### config.mk
export PLATFORM = asap7
export DESIGN_NAME = simon32_64_sched
export DESIGN_NICKNAME = d
export VERILOG_FILES = /design/src/rtl/simon32_64_pkg.sv /design/src/rtl/simon32_64_round.sv /design/src/rtl/simon32_64_sched.sv
export SDC_FILE = /design/constraint.sdc
export NUM_CORES = 1
export LEC_CHECK = 0
export ABC_AREA = 1
export BUFFER_PORTS_ARGS = -buffer_cell BUFx2_ASAP7_75t_R
export CORE_UTILIZATION = 40
export CORNER = TC
export CTS_BUF_LIST = BUFx8_ASAP7_75t_R BUFx16f_ASAP7_75t_R
export DETAILED_ROUTE_END_ITERATION = 6
export PLACE_DENSITY = 0.69
export REMOVE_ABC_BUFFERS = 1
export SYNTH_ARGS = -nofsm -noshare
export SYNTH_HDL_FRONTEND = slang
export SYNTH_SLANG_ARGS = --single-unit
export TNS_END_PERCENT = 1
### constraint.sdc
# times in ps, capacitances in fF
create_clock -name clk -period 580 [get_ports clk]
set_clock_uncertainty 15 [all_clocks]
set_input_delay 58 -clock clk [delete_from_list [all_inputs] [get_ports clk]]
set_output_delay 58 -clock clk [all_outputs]
set_load 0.5 [all_outputs]
### src/rtl/simon32_64_pkg.sv
// Shared constants, state encoding and rotate helpers for the shared Simon32/64 engine.
package simon32_64_pkg;

  localparam int unsigned WORD_W = 16;
  localparam int unsigned ROUNDS = 32;

  // MSB holds z0[0], so the sequence reads left to right as published.
  localparam logic [61:0] Z0 =
    62'b1111101000100101011000011100110_1111101000100101011000011100110;

  localparam logic [WORD_W-1:0] C_CONST = 16'hFFFC;

  typedef enum logic [1:0] {IDLE, RUN, DONE} state_e;

  function automatic logic [WORD_W-1:0] rol16(input logic [WORD_W-1:0] v, input int unsigned n);
    return (v << n) | (v >> (WORD_W - n));
  endfunction

  function automatic logic [WORD_W-1:0] ror16(input logic [WORD_W-1:0] v, input int unsigned n);
    return (v >> n) | (v << (WORD_W - n));
  endfunction

  function automatic logic z0_bit(input logic [4:0] i);
    return Z0[6'd61 - {1'b0, i}];
  endfunction

endpackage

### src/rtl/simon32_64_round.sv
// One combinational Simon32/64 round plus one step of the 4-word key window.
module simon32_64_round
  import simon32_64_pkg::*;
(
  input  logic [15:0] x,
  input  logic [15:0] y,
  input  logic [63:0] kwin,
  input  logic [4:0]  idx,
  output logic [15:0] x_next,
  output logic [15:0] y_next,
  output logic [63:0] kwin_next
);

  logic [15:0] t;
  logic [15:0] k_new;

  // kwin = {k_{i+3}, k_{i+2}, k_{i+1}, k_i}; round i consumes k_i and produces k_{i+4}.
  always_comb begin
    t         = ror16(kwin[63:48], 3) ^ kwin[31:16];
    k_new     = kwin[15:0] ^ C_CONST ^ t ^ ror16(t, 1) ^ {15'd0, z0_bit(idx)};
    x_next    = y ^ (rol16(x, 1) & rol16(x, 8)) ^ rol16(x, 2) ^ kwin[15:0];
    y_next    = x;
    kwin_next = {k_new, kwin[63:16]};
  end

endmodule

### src/rtl/simon32_64_sched.sv
// Round-robin scheduler sharing one iterative Simon32/64 engine between NUM_REQ requesters.
// Optional SIMON_SCHED_PERF_EN adds perf_done / perf_stall counters.
module simon32_64_sched
  import simon32_64_pkg::*;
#(
  parameter int unsigned NUM_REQ        = 2,
  parameter int unsigned TAG_W          = 4,
  parameter int unsigned ROUNDS_PER_CYC = 1,
  localparam int unsigned SRC_W         = (NUM_REQ > 1) ? $clog2(NUM_REQ) : 1
) (
  input  logic                     clk,
  input  logic                     reset,
  input  logic [NUM_REQ-1:0]       req_valid,
  output logic [NUM_REQ-1:0]       req_ready,
  input  logic [32*NUM_REQ-1:0]    req_pt,
  input  logic [64*NUM_REQ-1:0]    req_key,
  input  logic [TAG_W*NUM_REQ-1:0] req_tag,
  output logic                     ct_valid,
  input  logic                     ct_ready,
  output logic [31:0]              ct_data,
  output logic [TAG_W-1:0]         ct_tag,
  output logic [SRC_W-1:0]         ct_src
`ifdef SIMON_SCHED_PERF_EN
  ,
  output logic [31:0]              perf_done,
  output logic [31:0]              perf_stall
`endif
);

  localparam logic [4:0] LAST_RND = 5'(ROUNDS - ROUNDS_PER_CYC);

  state_e           state_q;
  logic [15:0]      x_q, y_q;
  logic [63:0]      k_q;
  logic [4:0]       rnd_q;
  logic [SRC_W-1:0] rr_q;

  logic             found, any_hi, accept;
  logic [SRC_W-1:0] g_hi, g_lo, grant, rr_next;
  logic [31:0]      pt_sel;
  logic [63:0]      key_sel;
  logic [TAG_W-1:0] tag_sel;

  // Grant the lowest valid index at or above rr_q, otherwise wrap to the lowest valid index.
  always_comb begin
    found  = 1'b0;
    any_hi = 1'b0;
    g_hi   = '0;
    g_lo   = '0;
    for (int i = NUM_REQ - 1; i >= 0; i--) begin
      if (req_valid[i]) begin
        found = 1'b1;
        g_lo  = SRC_W'(i);
        if (SRC_W'(i) >= rr_q) begin
          any_hi = 1'b1;
          g_hi   = SRC_W'(i);
        end
      end
    end
    grant     = any_hi ? g_hi : g_lo;
    pt_sel    = '0;
    key_sel   = '0;
    tag_sel   = '0;
    req_ready = '0;
    for (int i = 0; i < NUM_REQ; i++) begin
      if (grant == SRC_W'(i)) begin
        pt_sel       = req_pt[32*i +: 32];
        key_sel      = req_key[64*i +: 64];
        tag_sel      = req_tag[TAG_W*i +: TAG_W];
        req_ready[i] = reset && (state_q == IDLE) && found;
      end
    end
    rr_next = (grant == SRC_W'(NUM_REQ - 1)) ? '0 : grant + 1'b1;
    accept  = |(req_valid & req_ready);
  end

  logic [15:0] x_c [ROUNDS_PER_CYC+1];
  logic [15:0] y_c [ROUNDS_PER_CYC+1];
  logic [63:0] k_c [ROUNDS_PER_CYC+1];

  assign x_c[0] = x_q;
  assign y_c[0] = y_q;
  assign k_c[0] = k_q;

  for (genvar j = 0; j < ROUNDS_PER_CYC; j++) begin : g_chain
    simon32_64_round u_round (
      .x         (x_c[j]),
      .y         (y_c[j]),
      .kwin      (k_c[j]),
      .idx       (rnd_q + 5'(j)),
      .x_next    (x_c[j+1]),
      .y_next    (y_c[j+1]),
      .kwin_next (k_c[j+1])
    );
  end

  // ct_tag/ct_src are captured at accept; they only matter while ct_valid is high.
  always_ff @(posedge clk or negedge reset) begin
    if (!reset) begin
      state_q  <= IDLE;
      rr_q     <= '0;
      rnd_q    <= '0;
      x_q      <= '0;
      y_q      <= '0;
      k_q      <= '0;
      ct_valid <= 1'b0;
      ct_data  <= '0;
      ct_tag   <= '0;
      ct_src   <= '0;
    end else begin
      unique case (state_q)
        IDLE: begin
          if (accept) begin
            x_q     <= pt_sel[31:16];
            y_q     <= pt_sel[15:0];
            k_q     <= key_sel;
            ct_tag  <= tag_sel;
            ct_src  <= grant;
            rr_q    <= rr_next;
            rnd_q   <= '0;
            state_q <= RUN;
          end
        end
        RUN: begin
          x_q   <= x_c[ROUNDS_PER_CYC];
          y_q   <= y_c[ROUNDS_PER_CYC];
          k_q   <= k_c[ROUNDS_PER_CYC];
          rnd_q <= rnd_q + 5'(ROUNDS_PER_CYC);
          if (rnd_q == LAST_RND) begin
            ct_data  <= {x_c[ROUNDS_PER_CYC], y_c[ROUNDS_PER_CYC]};
            ct_valid <= 1'b1;
            state_q  <= DONE;
          end
        end
        DONE: begin
          if (ct_ready) begin
            ct_valid <= 1'b0;
            state_q  <= IDLE;
          end
        end
        default: state_q <= IDLE;
      endcase
    end
  end

`ifdef SIMON_SCHED_PERF_EN
  always_ff @(posedge clk or negedge reset) begin
    if (!reset) begin
      perf_done  <= '0;
      perf_stall <= '0;
    end else if (state_q == DONE) begin
      if (ct_ready) perf_done  <= perf_done + 32'd1;
      else          perf_stall <= perf_stall + 32'd1;
    end
  end
`endif

endmodule

# After elaboration in Yosys (flattened, before gate mapping)
# Memories as Yosys holds them, arrays and structs flattened.
# Index checks and enable logic that the tools add are counted.
[totals]
regBits = 142
out_inout_bits = 40
mem_bits_ro = 64
memories = 1
word_cells = 78
[memory_table]
columns = ["memory", "depth", "word_bits", "rd", "rd_clocked_by_memory_dff", "wr", "line", "text"]
rows = [
  ["(no name shown)", 64, 1, 1, 0, 0, "simon32_64_pkg.sv:24", "return Z0[6'd61 - {1'b0, i}];"],
]
[classes]
reduce_logical = 11
order_cmp = 2
mux = 30
bitwise = 15
addsub = 3
eq_ne = 6
[ops]
columns = ["op", "n"]
rows = [
  ["$mux W64", 2],
  ["$pmux W64 S2", 1],
  ["$xor A16 B16 Y16", 6],
  ["$pmux W16 S2", 2],
  ["$mux W16", 2],
  ["$mux W32", 1],
  ["$and A16 B16 Y16", 1],
  ["$or A13 B16 Y16", 1],
  ["$or A15 B16 Y16", 1],
  ["$or A16 B1 Y16", 1],
  ["$or A16 B2 Y16", 1],
  ["$or A16 B8 Y16", 1],
  ["$xor A16 B1 Y16", 1],
  ["$mux W1", 14],
  ["$not A14 Y14", 1],
  ["$pmux W5 S2", 1],
  ["$lt A6 B7 Y1 const B", 1],
  ["$mux W2", 3],
  ["$ne A2 B2 Y1 const B", 3],
  ["$pmux W2 S3", 1],
  ["$reduce_and A2 Y1", 3],
  ["$reduce_and A3 Y1", 2],
  ["$sub A6 B5 Y6 const A", 1],
  ["$add A5 B1 Y5 const B", 1],
  ["other kinds (13)", 15],
]

# Longest topological paths before layout
# Gate-level depths: netlist (run 1).
[logic_depth]
depth_word = 9
ltp_mapped = 8
ltp_nobuf = 8

# Hierarchy
# Synthesis (run 1) repeated with hierarchy kept, for this count alone.
[hier_totals]
hier_cells = 1530
area_unflattened_um2 = 190.488
[modules_own_cells]
columns = ["mod", "cells_each", "seq_area_each_um2", "n_inst", "area_per_inst_um2"]
rows = [
  ["simon32_64_sched", 1322, 53.829, 1, 166.139],
  ["simon32_64_round", 208, 0.000, 1, 24.349],
]

# Worst setup path before layout (run 1)
# No wires, ideal clock.
[synth_path]
path_type = "register to register"
startpoint = "register state_q[1]"
endpoint = "register k_q[54]"
required_ps = 536.6
path_slack_ps = 303.2
n_path_buf = 2
path_stages_with_launch = 9
period_less_slack_ps = 276.8
setup_ps = 28.4
arrival_time_ps = 233.4
cell_sequence = "DFFASRHQNx1 -> INVx2 -> NOR2x2 -> INVx3 -> BUFx6f -> BUFx3 -> AOI21x1 -> OAI21x1 -> AOI22x1"
[synth_between]
elab_chain_len = 8
elab_cells_between_ends = 12
cone_classes = "2 x eq/ne; 3 x mux; 1 x bitwise; 6 x reduce/logical"
[synth_lines]
columns = ["element", "line", "text"]
rows = [
  ["start: declaration", "simon32_64_sched.sv:32", "state_e state_q;"],
  ["start signal: assignment", "simon32_64_sched.sv:100", "state_q <= IDLE;"],
  ["start signal: assignment", "simon32_64_sched.sv:121", "state_q <= RUN;"],
  ["start signal: assignment", "simon32_64_sched.sv:132", "state_q <= DONE;"],
  ["$logic_not A2 Y1", "simon32_64_sched.sv:70, simon32_64_sched.sv:111", ""],
  ["$logic_and A1 B1 Y1 (2 in series)", "simon32_64_sched.sv:70", "req_ready[i] = reset && (state_q == IDLE) && found;"],
  ["$mux W1", "simon32_64_sched.sv:66", "if (grant == SRC_W'(i)) begin"],
  ["$and A2 B2 Y2", "simon32_64_sched.sv:74", "accept = |(req_valid & req_ready);"],
  ["$reduce_or A2 Y1", "simon32_64_sched.sv:74", ""],
  ["$ne A2 B2 Y1 (no source line)", "-", ""],
  ["$reduce_and A2 Y1 (no source line)", "-", ""],
  ["end signal: assignment", "simon32_64_sched.sv:116", "k_q <= key_sel;"],
  ["end signal: assignment", "simon32_64_sched.sv:127", "k_q <= k_c[ROUNDS_PER_CYC];"],
  ["end: declaration", "simon32_64_sched.sv:34", "logic [63:0] k_q;"],
]
# Several ways; a longest one is shown, not always the timed one.
# A chain may end at the register's enable or synchronous reset.

# Worst setup path after layout (run 1)
[layout_path]
startpoint = "register state_q[1]"
endpoint = "register y_q[15]"
[layout_between]
elab_chain_len = 8
elab_cells_between_ends = 12
cone_classes = "2 x eq/ne; 3 x mux; 1 x bitwise; 6 x reduce/logical"
[layout_lines]
columns = ["element", "line", "text"]
rows = [
  ["$logic_not A2 Y1", "simon32_64_sched.sv:70, simon32_64_sched.sv:111", ""],
  ["$logic_and A1 B1 Y1 (2 in series)", "simon32_64_sched.sv:70", ""],
  ["$mux W1", "simon32_64_sched.sv:66", ""],
  ["$and A2 B2 Y2", "simon32_64_sched.sv:74", ""],
  ["$reduce_or A2 Y1", "simon32_64_sched.sv:74", ""],
  ["$ne A2 B2 Y1 (no source line)", "-", ""],
  ["$reduce_and A2 Y1 (no source line)", "-", ""],
  ["end signal: assignment", "simon32_64_sched.sv:115", "y_q <= pt_sel[15:0];"],
  ["end signal: assignment", "simon32_64_sched.sv:126", "y_q <= y_c[ROUNDS_PER_CYC];"],
  ["end: declaration", "simon32_64_sched.sv:33", "logic [15:0] x_q, y_q;"],
]
# Several ways; a longest one is shown, not always the timed one.

==> qor.csv, run 1 <==
metric;value;unit
status;complete, no violations;
cp-end-kind;register;
port-buffer-count;244;
slew_viol_final;0;
grt_pass1_vias;9853;
fp.dieH;20.6;um
rrSetupSlack;162;ps
leakagePower;120;nW
place_ws;194;ps
ys_types;31;
worst_path_max_delay_cell;BUFx3;
setup_viol;0;
fin_crit_sh;72.2;%
overflow;0;
slowest_delay;85;ps
cts_inserted_buffers;17;
die_x;20.6;um
critPathMaxFanout;69;
clock_latency;80;ps
hold_violations;0;
vias_per_cell;7.03;
grt_use_m4;2.50;%
grt_max_degree;97;
clockBufferDepth;2;
fp-row-count;68;
root_buffer;BUFx8;
drtIter0Drc;227;
clock.fmax;2.39;GHz
dp_cells;1386;
crit_type;reg2reg;
start_util;40.6;%
drt-wirelength-per-cell;2.21;um
crit_path_start_kind;register;
wl_m3;1590;um
design_area;172;um^2
dr.pass1.iters;4;
synth-main-ff-cell;DFFASRHQNx1;
synth-async-reset-ratio;100;%
crit_required;616;ps
fin_nets;1551;
pwr_density_cell;14600;nW/um^2
arrival;455;ps
areaGrowthSynthToFinish;24.9;%
finalNonFillerCells;1495;
ant_nets;0;
grtUsagem3;18.7;%
rsz0062_at_grt;no;
wl_m4;268;um
final_cell_mix;BUFx2, DFFASRHQNx1, TIEHIx1, AO21x1, AOI21x1;
ys_seq_area_share;39.0;%
grt_pass1_wl;5210;um
h-tree-depth;4;
die-area;423;um^2
layout-drive-gt1-share;41.4;%
antenna_cells;0;
grt.total_usage;9.57;%
hpwl;2350;um
synthCells;936;
timing.final.ws_setup;162;ps
setup_tns;0;ps
gr-usage-m2;22.8;%
gp_congestion;0.554;
placed_area;160;um^2
vdd_ir_drop_max;4.68;mV
io_pins;245;
cts_tree;built;
syn_area;138;um^2
coreArea;340;um^2
clk_pin_slew_worst_paths;14;ps
yosys_warnings;1;
cts_sinks;142;
drc;0;
routed_wl;3310;um
vias;10500;
busiest_layer;M2;
tightest_slew;278;ps
fin_crit;418;ps
relSlewSlack;13.1;%
drt-m2-wl;1310;um
min_path_type;in2reg;
ys_ff_latch;142;
final_common_cell;BUFx2;
path_cells;INVx2 > NOR2x2 > INVx4 > BUFx3 > OA21x2 > OAI22x1;
synth.avg_cell_area;0.147;um^2
max-cap-violations;0;
logic make-up (layout without fill, tap and decap cells):
kind of cell / count (synthesis) / count (layout) / synth area share (%)
buffers and inverters: 140 / 422 / 7.20
and+or+nand+nor: 133 / 133 / 8.67
DFF: 142 / 142 / 39.0
AOI/OAI and AO/OA: 437 / 437 / 35.4
other: 1 / 142 / 0.0317
xor gates and xnor gates: 83 / 83 / 9.64
power breakdown:
group          total [mW]  switching (mW)  leakage [nW]  internal (mW)
Combinational        1.48           0.700          85.8          0.780
Clock               0.346           0.141          9.74          0.205
Sequential          0.682           0.168          24.2          0.514
layout make-up:
type	count	area, um^2
Clock inverter	15	1.40
Sequential cell	142	53.8
Timing Repair Buffer	334	24.7
Fill cell	1791	168
Multi-Input combinational cell	653	74.2
Tap cell	136	3.97
Clock buffer	17	5.31
Inverter	56	2.65
Tie cell	142	6.21
Yosys cell counts (all sizes together) (15+ instances only):
cell         n  area [um^2]
AO21       139         12.2
NOR2        68         6.07
OAI22       78         11.4
NAND2       16         1.46
XOR2        83         13.3
DFFASRHQN  142         53.8
OA21        58         5.92
OAI21       34         3.97
BUF         84         7.35
AOI22       15         2.19
INV         56         2.60
AOI21      103         12.0
AND2        43         3.76
critical path: cells and delay by family, from the launching register on:
family | cells | cell delay [ps]
and+or+nand+nor | 1 | 24
DFF | 1 | 77
AOI/OAI and AO/OA | 2 | 54
buffers and inverters | 3 | 145
stage by stage:
stage / power (mW) / utilization, % / hold WS, ps
2_1_floorplan: 1.95 / - / 21.8
4_1_cts: 2.51 / 50.6 / 0.889
3_3_place_gp: 2.13 / 47.1 / 42.2
6_report: 2.51 / 50.7 / 1.76
3_5_place_dp: 2.15 / 47.1 / 41.9
5_1_grt: 2.60 / 50.7 / 0.181
path summary, 6_finish.rpt:
path | start | endpoint | cells after the start
max | state_q[1]$_DFFE_PN0P_ | y_q[15]$_DFFE_PN0P_ | 6
min | req_key[93] | k_q[29]$_DFFE_PN0P_ | 4
max reg2reg | state_q[1]$_DFFE_PN0P_ | y_q[15]$_DFFE_PN0P_ | 6
min reg2reg | k_q[40]$_DFFE_PN0P_ | k_q[40]$_DFFE_PN0P_ | 1
max in group asynchronous | reset | ct_data[26]$_DFFE_PN0P_ | 3
min in group asynchronous | reset | k_q[45]$_DFFE_PN0P_ | 3
state kept, by name, summed over array words and instances (netlist names):
name,flops
ct_data,32
ct_src,1
ct_tag,4
ct_valid,1
k_q,64
rnd_q,5
rr_q,1
state_q,2
x_q,16
y_q,16
metal layers:
layer	share of wire, %	vias up
M7	0	-
M6	0	0
M5	4.3	0
M4	8.1	142
M3	48	602
M2	40	5851
M1	-	3909
timing repair:
item                      CTS  global route
setup buffers               0             0
gates resized for setup     0             0
hold buffers               73             4
hold endpoints to repair   88             3
Power figures use the tool's default switching activity.
==> run 2: changes to the inputs <==
==> constraint.sdc (replaced) <==
# times in ps, capacitances in fF
create_clock -name clk -period 423 [get_ports clk]
set_clock_uncertainty 15 [all_clocks]
set_input_delay 42.3 -clock clk [delete_from_list [all_inputs] [get_ports clk]]
set_output_delay 42.3 -clock clk [all_outputs]
set_load 0.5 [all_outputs]
==> run 2 against run 1 <==
Utilization increased by 4.5 points; sequential power grew 37%; combinational power increased by 43%; hold slack got worse by 0.94 ps; critical path depth is 1 higher; cell count rose by 14%; non-clock buffer count is 204 higher; first-iteration DRC count decreased by 0.44%; routed wire length rose by 6.2%; worst setup slack got worse by 110 ps; via count up 8.9%; critical endpoint is now k_q[3]$_DFFE_PN0P_; largest cell class unchanged.
==> qor.csv, run 2 (synthesis gave the netlist of run 1 again) <==
metric;value;unit
status;complete, no violations;
crit_type;reg2reg;
clock_latency;82;ps
coreArea;340;um^2
grt_pass1_vias;10900;
grt_pass1_wl;5520;um
grt.total_usage;10.0;%
holdPathEnd;k_q[46]$_DFFE_PN0P_;
drc;0;
timing.final.ws_setup;51.7;ps
r2r_start;state_q[1]$_DFFE_PN0P_;
setup_viol;0;
cp-end-kind;register;
cts_inserted_buffers;17;
leakagePower;138;nW
clk_pin_slew_worst_paths;14;ps
root_buffer;BUFx8;
rsz0062_at_grt;no;
path_buf_inv;3;
min_from;req_key[110];
slowest_delay;78;ps
cts_tree;built;
ant_nets;0;
vdd_ir_drop_max;5.55;mV
max-cap-violations;0;
placed_area;161;um^2
fp.dieH;20.6;um
worst_path_max_delay_cell;BUFx3;
holdPathStages;5;
largest_register_ff_count;64;
gp_congestion;0.562;
rr_endpoint;k_q[3]$_DFFE_PN0P_;
min_path_type;in2reg;
start_util;40.6;%
port-buffer-count;244;
hpwl;2440;um
reg2regPathDepth;7;
final_common_cell;BUFx2;
cts_resized;0;
dr.pass1.iters;4;
cts_sinks;142;
largest-register;k_q;
vias;11400;
crit_path_start_kind;register;
overflow;0;
tightest_slew;211;ps
layout-drive-gt1-share;49.1;%
drtIter0Drc;226;
h-tree-depth;4;
fin_crit;371;ps
slew_viol_final;0;
grt_max_degree;87;
die-area;423;um^2
pwr_density_cell;18900;nW/um^2
critPathMaxFanout;65;
design_area;188;um^2
fp-row-count;68;
routed_wl;3520;um
vias_per_cell;6.73;
finalPower;3.54;mW
crit_family;buffers and inverters;
drt-wirelength-per-cell;2.07;um
clock.fmax;2.69;GHz
largestRegisters;k_q (64), ct_data (32);
crit_required;457;ps
worstSetupStartpoint;state_q[1]$_DFFE_PN0P_;
arrival;406;ps
io_pins;245;
clockBufferDepth;2;
place_ws;85.9;ps
hold_violations;0;
path_cells;INVx2 > NOR2x2 > BUFx3 > AO21x1 > AOI21x1 > BUFx2 > OAI22x1;
final_cell_mix;BUFx2, DFFASRHQNx1, TIEHIx1, AO21x1, AOI21x1;
rrSetupSlack;52;ps
fin_crit_sh;87.8;%
antenna_cells;0;
fin_nets;1755;
areaGrowthSynthToFinish;36.0;%
relSlewSlack;34.0;%
die_x;20.6;um
==> run 2: cell type report <==
cell class              count  area [um^2]
clock buffers              18         5.48
clock inverters            14         1.17
fillers                  1712          152
inverters                  56         2.65
multi-input cells         653         74.2
flip-flops and latches    142         53.8
well taps                 136         3.97
tie cells                 142         6.21
repair buffers            538         40.2
==> run 2: worst register-to-register path: cells and delay by family, from the launching register on <==
| family | cells | stage delay, ps |
|---|---|---|
| buffers and inverters | 3 | 124 |
| AOI/OAI and AO/OA | 3 | 102 |
| DFF | 1 | 74 |
| and+or+nand+nor | 1 | 24 |
==> run 2: layer usage <==
layer / share of wire [%] / wire length (um) / GRT usage [%] / vias to the layer above
M1: - / - / - / 4317
M5: 4.7 / 167 / 3.41 / 0
M7: 0 / 0 / 0 / -
M2: 37 / 1320 / 22.8 / 6267
M3: 49 / 1720 / 20.2 / 698
M4: 8.8 / 311 / 2.65 / 156
M6: 0 / 0 / 0 / 0
==> run 2: metrics by stage <==
stage | util [%] | TNS (ps) | hold slack, ps | std cells
2_1_floorplan | - | -47717 | 6.14 | 993
3_3_place_gp | 47.4 | 0 | 42.1 | 1396
3_5_place_dp | 47.4 | 0 | 42.7 | 1396
4_1_cts | 54.7 | 0 | 0.596 | 1677
5_1_grt | 55.2 | 0 | 0.0575 | 1699
6_report | 55.2 | 0 | 0.818 | 1699
==> run 2: worst max-delay path by stage <==
stage	endpoint	slack [ps]	depth (start not counted)
floorplan	req_ready[1]	-458	4
global placement	ct_data[7]$_DFFE_PN0P_	92	7
detailed placement	ct_data[3]$_DFFE_PN0P_	86	7
CTS	k_q[3]$_DFFE_PN0P_	71	7
global route	k_q[23]$_DFFE_PN0P_	50	7
finish	k_q[3]$_DFFE_PN0P_	52	7
==> run 2: power by group <==
part	leakage, nW	switching [mW]	internal (mW)
registers	24.2	0.231	0.705
logic	104	0.990	1.13
clock network	9.99	0.195	0.289
==> run 2: timing repair <==
item,in CTS,in global routing
setup buffers,0,0
hold endpoints to repair,158,22
hold buffers,249,22
